--- src/rtl/rom_arb_pkg.sv ---
// Shared definitions for the two-client ROM burst arbiter: default widths,
// FSM state encodings and the requester-id type.
package rom_arb_pkg;

    // Default ROM geometry: 16 words of 8 bits.
    localparam int DEF_ADDR_W = 4;
    localparam int DEF_DATA_W = 8;

    // Controller states, kept as plain constants so older tools and
    // waveform scripts that expect raw encodings keep working.
    localparam logic [1:0] IDLE  = 2'd0;
    localparam logic [1:0] BURST = 2'd1;
    localparam logic [1:0] DRAIN = 2'd2;

    // Identifies one of the two requesters.
    typedef logic rid_t;

    localparam rid_t RID0 = 1'b0;
    localparam rid_t RID1 = 1'b1;

    // One-hot grant vector for a given requester id.
    function automatic logic [1:0] onehot2(input rid_t id);
        logic [1:0] v;
        v = 2'b00;
        v[id] = 1'b1;
        return v;
    endfunction

endpackage

--- src/rtl/rr_arb2.sv ---
// Two-way round-robin picker. A lone requester always wins; when both ask,
// the one that was not served most recently wins.
module rr_arb2
    import rom_arb_pkg::*;
(
    input  logic [1:0] req,
    input  rid_t       last_served,
    output logic [1:0] grant,
    output rid_t       winner
);

    // Winner selection and one-hot grant, purely combinational.
    always_comb begin
        winner = RID0;
        grant  = 2'b00;
        if (req == 2'b11) begin
            winner = ~last_served;
        end else if (req[1]) begin
            winner = RID1;
        end else begin
            winner = RID0;
        end
        if (|req) begin
            grant = onehot2(winner);
        end
    end

endmodule

--- src/rtl/rom_burst_arbiter.sv ---
// Shares one combinational ROM between two burst requesters. The granted
// requester's start address and length are captured at grant time and the
// words are streamed out through a registered valid/ready channel.
module rom_burst_arbiter
    import rom_arb_pkg::*;
#(
    parameter int ADDR_W = DEF_ADDR_W,
    parameter int DATA_W = DEF_DATA_W
) (
    input  logic              clk,
    input  logic              rst,
    input  logic [1:0]        req,
    input  logic [ADDR_W-1:0] addr0,
    input  logic [ADDR_W-1:0] addr1,
    input  logic [ADDR_W-1:0] len0,
    input  logic [ADDR_W-1:0] len1,
    output logic [1:0]        ack,
    output logic [ADDR_W-1:0] rom_addr,
    input  logic [DATA_W-1:0] rom_data,
    output logic              rd_valid,
    input  logic              rd_ready,
    output logic [DATA_W-1:0] rd_data,
    output rid_t              rd_id,
    output logic              rd_last,
    output logic              busy
);

    logic [1:0]        state;
    logic [1:0]        next_state;
    logic [ADDR_W-1:0] ptr;
    logic [ADDR_W-1:0] cnt;
    rid_t              id;
    rid_t              last_served;
    logic [1:0]        grant;
    rid_t              winner;
    logic              grant_now;
    logic              load;
    logic              accept;
    logic              last_word;

    rr_arb2 u_arb (
        .req         (req),
        .last_served (last_served),
        .grant       (grant),
        .winner      (winner)
    );

    // A new burst is only granted from IDLE, which guarantees an idle cycle
    // between bursts and makes req changes mid-burst invisible.
    assign grant_now = (state == IDLE) && (|req);

    // The output register takes a new word when it is empty or its current
    // word leaves this cycle, so a steady rd_ready gives one word per cycle.
    assign accept    = rd_valid && rd_ready;
    assign load      = (state == BURST) && (!rd_valid || rd_ready);
    assign last_word = (cnt == '0);

    // The ROM is addressed straight from the burst pointer; outside BURST it
    // simply holds the pointer's last value.
    assign rom_addr = ptr;
    assign busy     = (state != IDLE);

    // Next-state decode for IDLE -> BURST -> DRAIN -> IDLE.
    always_comb begin
        next_state = state;
        case (state)
            IDLE: begin
                if (grant_now) begin
                    next_state = BURST;
                end
            end
            BURST: begin
                if (load && last_word) begin
                    next_state = DRAIN;
                end
            end
            DRAIN: begin
                if (accept) begin
                    next_state = IDLE;
                end
            end
            default: begin
                next_state = IDLE;
            end
        endcase
    end

    // State register; reset abandons any burst in progress.
    always_ff @(posedge clk) begin
        if (rst) begin
            state <= IDLE;
        end else begin
            state <= next_state;
        end
    end

    // Grant bookkeeping: one-cycle ack pulse, round-robin history and the
    // burst descriptor captured from the winner. last_served resets to 1 so
    // requester 0 wins the first contested grant.
    always_ff @(posedge clk) begin
        if (rst) begin
            ack         <= 2'b00;
            last_served <= RID1;
            id          <= RID0;
            ptr         <= '0;
            cnt         <= '0;
        end else begin
            ack <= 2'b00;
            if (grant_now) begin
                ack         <= grant;
                last_served <= winner;
                id          <= winner;
                ptr         <= (winner == RID1) ? addr1 : addr0;
                cnt         <= (winner == RID1) ? len1  : len0;
            end else if (load) begin
                ptr <= ptr + 1'b1;
                cnt <= cnt - 1'b1;
            end
        end
    end

    // Output beat register. Data, id and last only change on a load, so they
    // hold steady while the consumer stalls; DRAIN retires the final beat.
    always_ff @(posedge clk) begin
        if (rst) begin
            rd_valid <= 1'b0;
            rd_data  <= '0;
            rd_id    <= RID0;
            rd_last  <= 1'b0;
        end else if (load) begin
            rd_valid <= 1'b1;
            rd_data  <= rom_data;
            rd_id    <= id;
            rd_last  <= last_word;
        end else if ((state == DRAIN) && accept) begin
            rd_valid <= 1'b0;
            rd_last  <= 1'b0;
        end
    end

endmodule

--- config.mk ---
export PLATFORM = ihp-sg13g2
export DESIGN_NAME = rom_burst_arbiter
export DESIGN_NICKNAME = d
export VERILOG_FILES = /design/src/rtl/rom_arb_pkg.sv /design/src/rtl/rr_arb2.sv /design/src/rtl/rom_burst_arbiter.sv
export SDC_FILE = /design/constraint.sdc
export NUM_CORES = 1
export LEC_CHECK = 0
export ABC_AREA = 1
export BUFFER_PORTS_ARGS = -buffer_cell sg13g2_buf_2
export CORE_MARGIN = 17
export CORE_UTILIZATION = 30
export CTS_BUF_LIST = sg13g2_buf_16
export DETAILED_ROUTE_END_ITERATION = 10
export HOLD_SLACK_MARGIN = 0.12
export PLACE_DENSITY = 0.57
export SYNTH_ARGS = -nofsm -noshare
export SYNTH_HDL_FRONTEND = slang
export SYNTH_SLANG_ARGS = --single-unit
--- constraint.sdc ---
create_clock -name clk -period 1 [get_ports clk]
set_input_delay 0.15 -clock clk [delete_from_list [all_inputs] [get_ports clk]]
set_output_delay 0.15 -clock clk [all_outputs]
set_load 0.05 [all_outputs]
==> metrics.md, run 1 <==
| Metric | Value |
|---|---|
| Starting Density | `31.0%` |
| Max Clock Skew | `0.00234 ns` |
| Seq/Total Area, Yosys | `51.1%` |
| Most used routing layer | `Metal2` |
| Crit Path Category | `reg -> reg` |
| CP Max Fanout | `8` |
| Row Count | `23` |
| Syn_area_per_cell | `15.2 um2` |
| CTS tree | `done` |
| Crit. End Element | `flip-flop` |
| Reg clk slew, reported paths | `0.02 ns` |
| CP required | `1.01 ns` |
| Layout cell share with drive strength beyond 1 | `29.3%` |
| YS warnings | `1` |
| WL Metal2 | `2380 um` |
| Tap cells | `0` |
| Final TNS setup | `0 ns` |
| Post-DP Area | `0.00305 mm2` |
| Residual DRC | `0` |
| Flops & latches, synth | `25` |
| Global-route Metal3 utilization | `~8.8%` |
| # setup viols final | `0` |
| Final Hold Violating Endpoints | `0` |
| Rel. slew slack | `92.9%` |
| Clk Latency, worst-skew pair | `around 0.14 ns` |
| Metal4 WL | `13 um` |
| Pre-CTS setup slack | `-0.0186 ns` |
| Cells after Synth | `158` |
| TritonCTS Buffers | `5` |
| Vias in the first global route | `~1300` |
| Fin worst setup slack | `about 0.049 ns` |
| Die Y | `123 um` |
| Distinct cells, synth | `24` |
| Final period util | `95.1%` |
| # H-tree levels | `2` |
| Placed cells | `239` |
| Tot Pwr | `between 3 and 4 mW` |
| Die width | `around 120 um` |
| Final non-filler cell total | `256` |
| Register-to-Register Path Depth | `8` |
| VDD IR max | `0.0200 V` |
| Multi-input combinational cell area | `953 um2` |
| Worst hold slack | `0.157 ns` |
| Max frequency | `about 1.1 GHz` |
| Max-fanout violation count | `0` |
| DRT Wirelength | `about 5000 um` |
| Startpoint types | `flip-flop` |
| First-pass GRT wire length | `7670 um` |
| Status | `complete, no violations` |
| Total GRT Usage | `4.63%` |
| WL/cell | `19.5 um` |
| Grt total ovfl | `0` |
| Core Area | `0.00772 mm2` |
| Clock Tree Root | `buf_16` |
| Final Max Slew Viols | `0` |
| Port Buf Inserts | `46` |
| Sink Count | `25` |
| Iter 0 DRT Violations | `24` |
| Metal3 routed WL | `2590 um` |
| Post-synth design cell area | `roughly 0.0024 mm2` |
| Via density | `between 4 and 5` |
| Drt first pass iters | `4` |
| Worst-Margin Slew | `0.179 ns` |
| Top Ports | `47` |
| # fillers | `~500` |
| Layout area overhead | `42.1%` |
| Tmin final | `0.951 ns` |
| CTS max path bufs | `2` |
| Max Cap Viol | `0` |
| Fin area | `0.00340 mm2` |
| Detail Route Antenna Nets | `0` |
| PwrDens | `1050 mW/mm2` |
| Reg area | `0.00123 mm2` |
| Die area | `about 0.015 mm2` |
| Post-DP HPWL | `3970 um` |
| Post-Route Utilization | `44.1%` |
| Pin count of the biggest net entering global routing | `9` |
| Vias | `1203` |
| Number of diodes | `0` |
| Arrival @ worst endpoint | `0.96 ns` |
| Hold Buf Count CTS | `0` |
| Hold depth | `2` |
| GR Layer Usage Metal2 | `9.80%` |
| Leakage power | `approximately 280 nW` |
| NumNets Final | `284` |
| Worst min-delay path class | `in -> reg` |
| Initial antenna violation count | `0` |
| GRT Metal4 Usage | `0%` |
| RePlAce Congestion | `about 0.5` |
==> metal layers <==
metal,share of wire [%],vias up
Metal4,0.26,0
Metal5,0,-
Metal1,-,707
Metal2,48,492
Metal3,52,4
==> worst max-delay path, stage by stage, from the launching register on <==
cell and delay [ns]:
dfrbpq_2 0.19, inv_1 0.04, nand2_2 0.06, nor2_2 0.11
buf_1 0.11, buf_2 0.11, buf_8 0.09, o21ai_1 0.05
a21oi_1 0.07
==> placed cells by master, fill, tap and decap left out <==
| master | n |
|---|---|
| a21o_1 | 1 |
| a21oi_1 | 22 |
| a21oi_2 | 3 |
| and3_1 | 1 |
| buf_1 | 16 |
| buf_16 | 5 |
| buf_2 | 51 |
| buf_8 | 4 |
| dfrbpq_1 | 23 |
| dfrbpq_2 | 2 |
| inv_1 | 20 |
| inv_2 | 3 |
| inv_4 | 1 |
| nand2_1 | 24 |
| nand2_2 | 2 |
| nand2b_1 | 6 |
| nand3_1 | 12 |
| nand3b_1 | 1 |
| nand4_1 | 1 |
| nor2_1 | 6 |
| nor2_2 | 4 |
| nor2b_1 | 3 |
| nor3_1 | 3 |
| o21ai_1 | 16 |
| tiehi | 25 |
| xnor2_1 | 1 |
==> final timing paths <==
| path | startpoint | end | slack (ns) |
|---|---|---|---|
| hold / removal | rst | id | 0.16 |
| setup reg to reg | state[1] | rd_data[3] | 0.05 |
| setup / recovery | state[1] | rd_data[3] | 0.05 |
| hold reg to reg | id | rd_id | 0.29 |
==> cell usage after synthesis <==
library cell | instances | area share, %
buf_1 | 1 | 0.30
nor2b_1 | 3 | 1.1
o21ai_1 | 16 | 6.1
nor2_2 | 4 | 1.8
nor3_1 | 3 | 1.1
nand2b_1 | 6 | 2.3
nor2_1 | 6 | 1.8
nand2_2 | 2 | 0.91
xnor2_1 | 1 | 0.61
a21oi_2 | 3 | 1.8
a21oi_1 | 22 | 8.3
buf_2 | 1 | 0.38
nand3b_1 | 1 | 0.53
inv_2 | 2 | 0.61
and3_1 | 1 | 0.53
inv_4 | 1 | 0.45
a21o_1 | 1 | 0.53
inv_1 | 18 | 4.1
tiehi | 1 | 0.30
buf_8 | 3 | 3.0
nand3_1 | 12 | 4.5
dfrbpq_1 | 25 | 51
nand2_1 | 24 | 7.3
nand4_1 | 1 | 0.45
==> power breakdown <==
group / switching (mW) / internal (mW) / total, mW
Combinational: 0.540 / 0.342 / 0.882
Sequential: 0.0696 / 1.59 / 1.66
Clock: 0.304 / 0.737 / 1.04
Total: 0.913 / 2.67 / 3.58
==> cell type report <==
cell class                 instances  area share (%)
clock inverter                     3           0.480
multi-input combinational        106            28.0
inverter                          21            3.68
sequential                        25            36.1
timing repair buffer              71            19.8
clock buffer                       5            6.66
tie                               25            5.33
==> registers in the layout, summed over array words and instances, names as in the netlist <==
name / flops
state: 2
rd_valid: 1
rom_addr: 4
rd_last: 1
ack: 2
id: 1
cnt: 4
rd_data: 8
rd_id: 1
last_served: 1
==> cells by family (layout without fill, tap and decap cells) <==
logic type,after synthesis,count (layout),share of synthesized area [%]
other,1,25,0.303
XOR/XNOR,1,1,0.606
buffers and inverters,26,100,8.79
AND/OR/NAND/NOR,63,63,22.4
flip-flops,25,25,51.1
AO/OA/AOI/OAI,42,42,16.7
==> repair_timing <==
| action | 4_1_cts | 5_1_grt |
|---|---|---|
| resized for setup | 0 | 7 |
| endpoints found under the setup margin | 1 | 16 |
| setup buffers | 2 | 7 |
| pin swaps | 1 | 4 |
| hold endpoints to repair | 0 | 0 |
Power figures use the tool's default switching activity.
==> run 2: changes to the inputs <==
Settings changed: CTS_CLUSTER_SIZE set to 4.
Clock period 1 ns to 1.1 ns, I/O delays scaled along.
==> metrics.md, run 2 (same netlist as run 1, synthesis figures left out) <==
| Metric | Value |
|---|---|
| Max FFs per register | `8` |
| Max-fanout violation count | `0` |
| Metal3 routed WL | `2530 um` |
| Grt total ovfl | `0` |
| Worst-Margin Slew | `0.186 ns` |
| Reg clk slew, reported paths | `0.02 ns` |
| Die area | `0.0152 mm2` |
| Post-DP HPWL | `between 4000 and 5000 um` |
| Layout cell share with drive strength beyond 1 | `27.8%` |
| Pin count of the biggest net entering global routing | `9` |
| Max Clock Skew | `0.00184 ns` |
| DRT Wirelength | `4970 um` |
| Top Ports | `47` |
| Clock Tree Root | `buf_16` |
| Vias in the first global route | `1225` |
| Starting Density | `31.0%` |
| Tmin final | `0.996 ns` |
| Max frequency | `1.00 GHz` |
| TritonCTS Buffers | `5` |
| Reg area | `0.00122 mm2` |
| PwrDens | `974 mW/mm2` |
| RePlAce Congestion | `0.525` |
| Initial antenna violation count | `0` |
| Metal4 WL | `8 um` |
| Crit. End Element | `flip-flop` |
| RSZ-0062 raised after global routing | `false` |
| Tot Pwr | `3.18 mW` |
| First-pass GRT wire length | `~7400 um` |
| Startpoint types | `flip-flop` |
| Die Y | `123 um` |
| CP required | `about 1.1 ns` |
| Multi-input combinational cell area | `~950 um2` |
| Total GRT Usage | `around 4.4%` |
| CTS max path bufs | `2` |
| VDD IR max | `~0.0087 V` |
| Worst min-delay path class | `in -> reg` |
| NumNets Final | `about 270` |
| Max Cap Viol | `0` |
| # H-tree levels | `2` |
| Tap cells | `0` |
| # fillers | `approximately 500` |
| Core Area | `0.00772 mm2` |
| # setup viols final | `0` |
| Most common cell after layout, fill and taps aside | `buf_2` |
| Hold Buf Count CTS | `0` |
| Drt first pass iters | `4` |
| Sink Count | `25` |
| Crit Path Category | `reg -> reg` |
| Leakage power | `around 290 nW` |
| Vias | `1185` |
| WL Metal2 | `~2400 um` |
| Layout area overhead | `36.4%` |
| Status | `complete, no violations` |
| Number of diodes | `0` |
| Row Count | `23` |
| Final period util | `90.6%` |
| Final Hold Violating Endpoints | `0` |
| Iter 0 DRT Violations | `49` |
| WL/cell | `20.3 um` |
| Final Max Slew Viols | `0` |
| Rel. slew slack | `just over 90%` |
| Clk Latency, worst-skew pair | `0.13 ns` |
| Final TNS setup | `0 ns` |
| Arrival @ worst endpoint | `1.01 ns` |
| Detail Route Antenna Nets | `0` |
| Die width | `123 um` |
| Port Buf Inserts | `46` |
| CP Max Fanout | `7` |
| Via density | `4.84` |
| Residual DRC | `0` |
| Most frequent cells in the layout | `50 x buf_2, 25 x dfrbpq_1, 25 x tiehi` |
| CTS tree | `done` |
| Largest register by flop count | `rd_data` |
[run 2: cell types whose count changed in the layout (fill, tap and decap cells not counted)]
| cell | previous run | this run |
|---|---|---|
| inv_1 | 20 | 21 |
| dfrbpq_1 | 23 | 25 |
| buf_8 | 4 | 1 |
| buf_2 | 51 | 50 |
| buf_1 | 16 | 9 |
| inv_2 | 3 | 2 |
| dfrbpq_2 | 2 | 0 |
[run 2: final timing paths]
check	startpoint	end	slack [ns]	cells after the start
setup / recovery	state[1]	cnt[0]	0.10	8
hold / removal	rst	ack[1]	0.16	2
setup reg to reg	state[1]	cnt[0]	0.10	8
hold reg to reg	id	rd_id	0.29	2
[run 2: power breakdown]
group	switching [mW]	internal (mW)
registers	0.0690	1.44
logic	0.473	0.249
clock network	0.280	0.670
[run 2: worst max-delay path: stages, from the launching register on]
cell	delay, ns
dfrbpq_1	0.20
inv_1	0.05
nand2_2	0.06
nor2_2	0.11
buf_2	0.16
nor2_2	0.07
inv_1	0.08
o21ai_1	0.07
a21oi_1	0.07
[run 2: per-layer routing]
layer	track usage (%)	part of all wire, %
Metal5	0	0
Metal2	9.39	49
Metal3	8.38	51
Metal4	0	0.16
[run 2: what timing repair did]
action / 4_1_cts / 5_1_grt
setup buffers: 0 / 2
setup endpoints to repair: 0 / 3
resized for setup: 0 / 0
[run 2: through the flow]
stage	hold WS, ns	area, um2	setup WS, ns	util (%)	instances
after global placement	0.283	3010	0.103	39.0	235
after CTS	0.154	3250	0.0745	42.1	243
final	0.161	3270	0.104	42.3	245
after global routing	0.162	3270	0.00140	42.3	245
after detailed placement	0.287	3010	0.0892	39.0	235
after floorplan	0.264	2570	0.130	-	182
[run 2: layout make-up]
cell class,instances,share of cell area (%)
Multi-Input combinational cell,106,29.2
Clock inverter,3,0.500
Sequential cell,25,37.5
Inverter,21,3.78
Tie cell,25,5.55
Clock buffer,5,6.94
Timing Repair Buffer,60,16.6
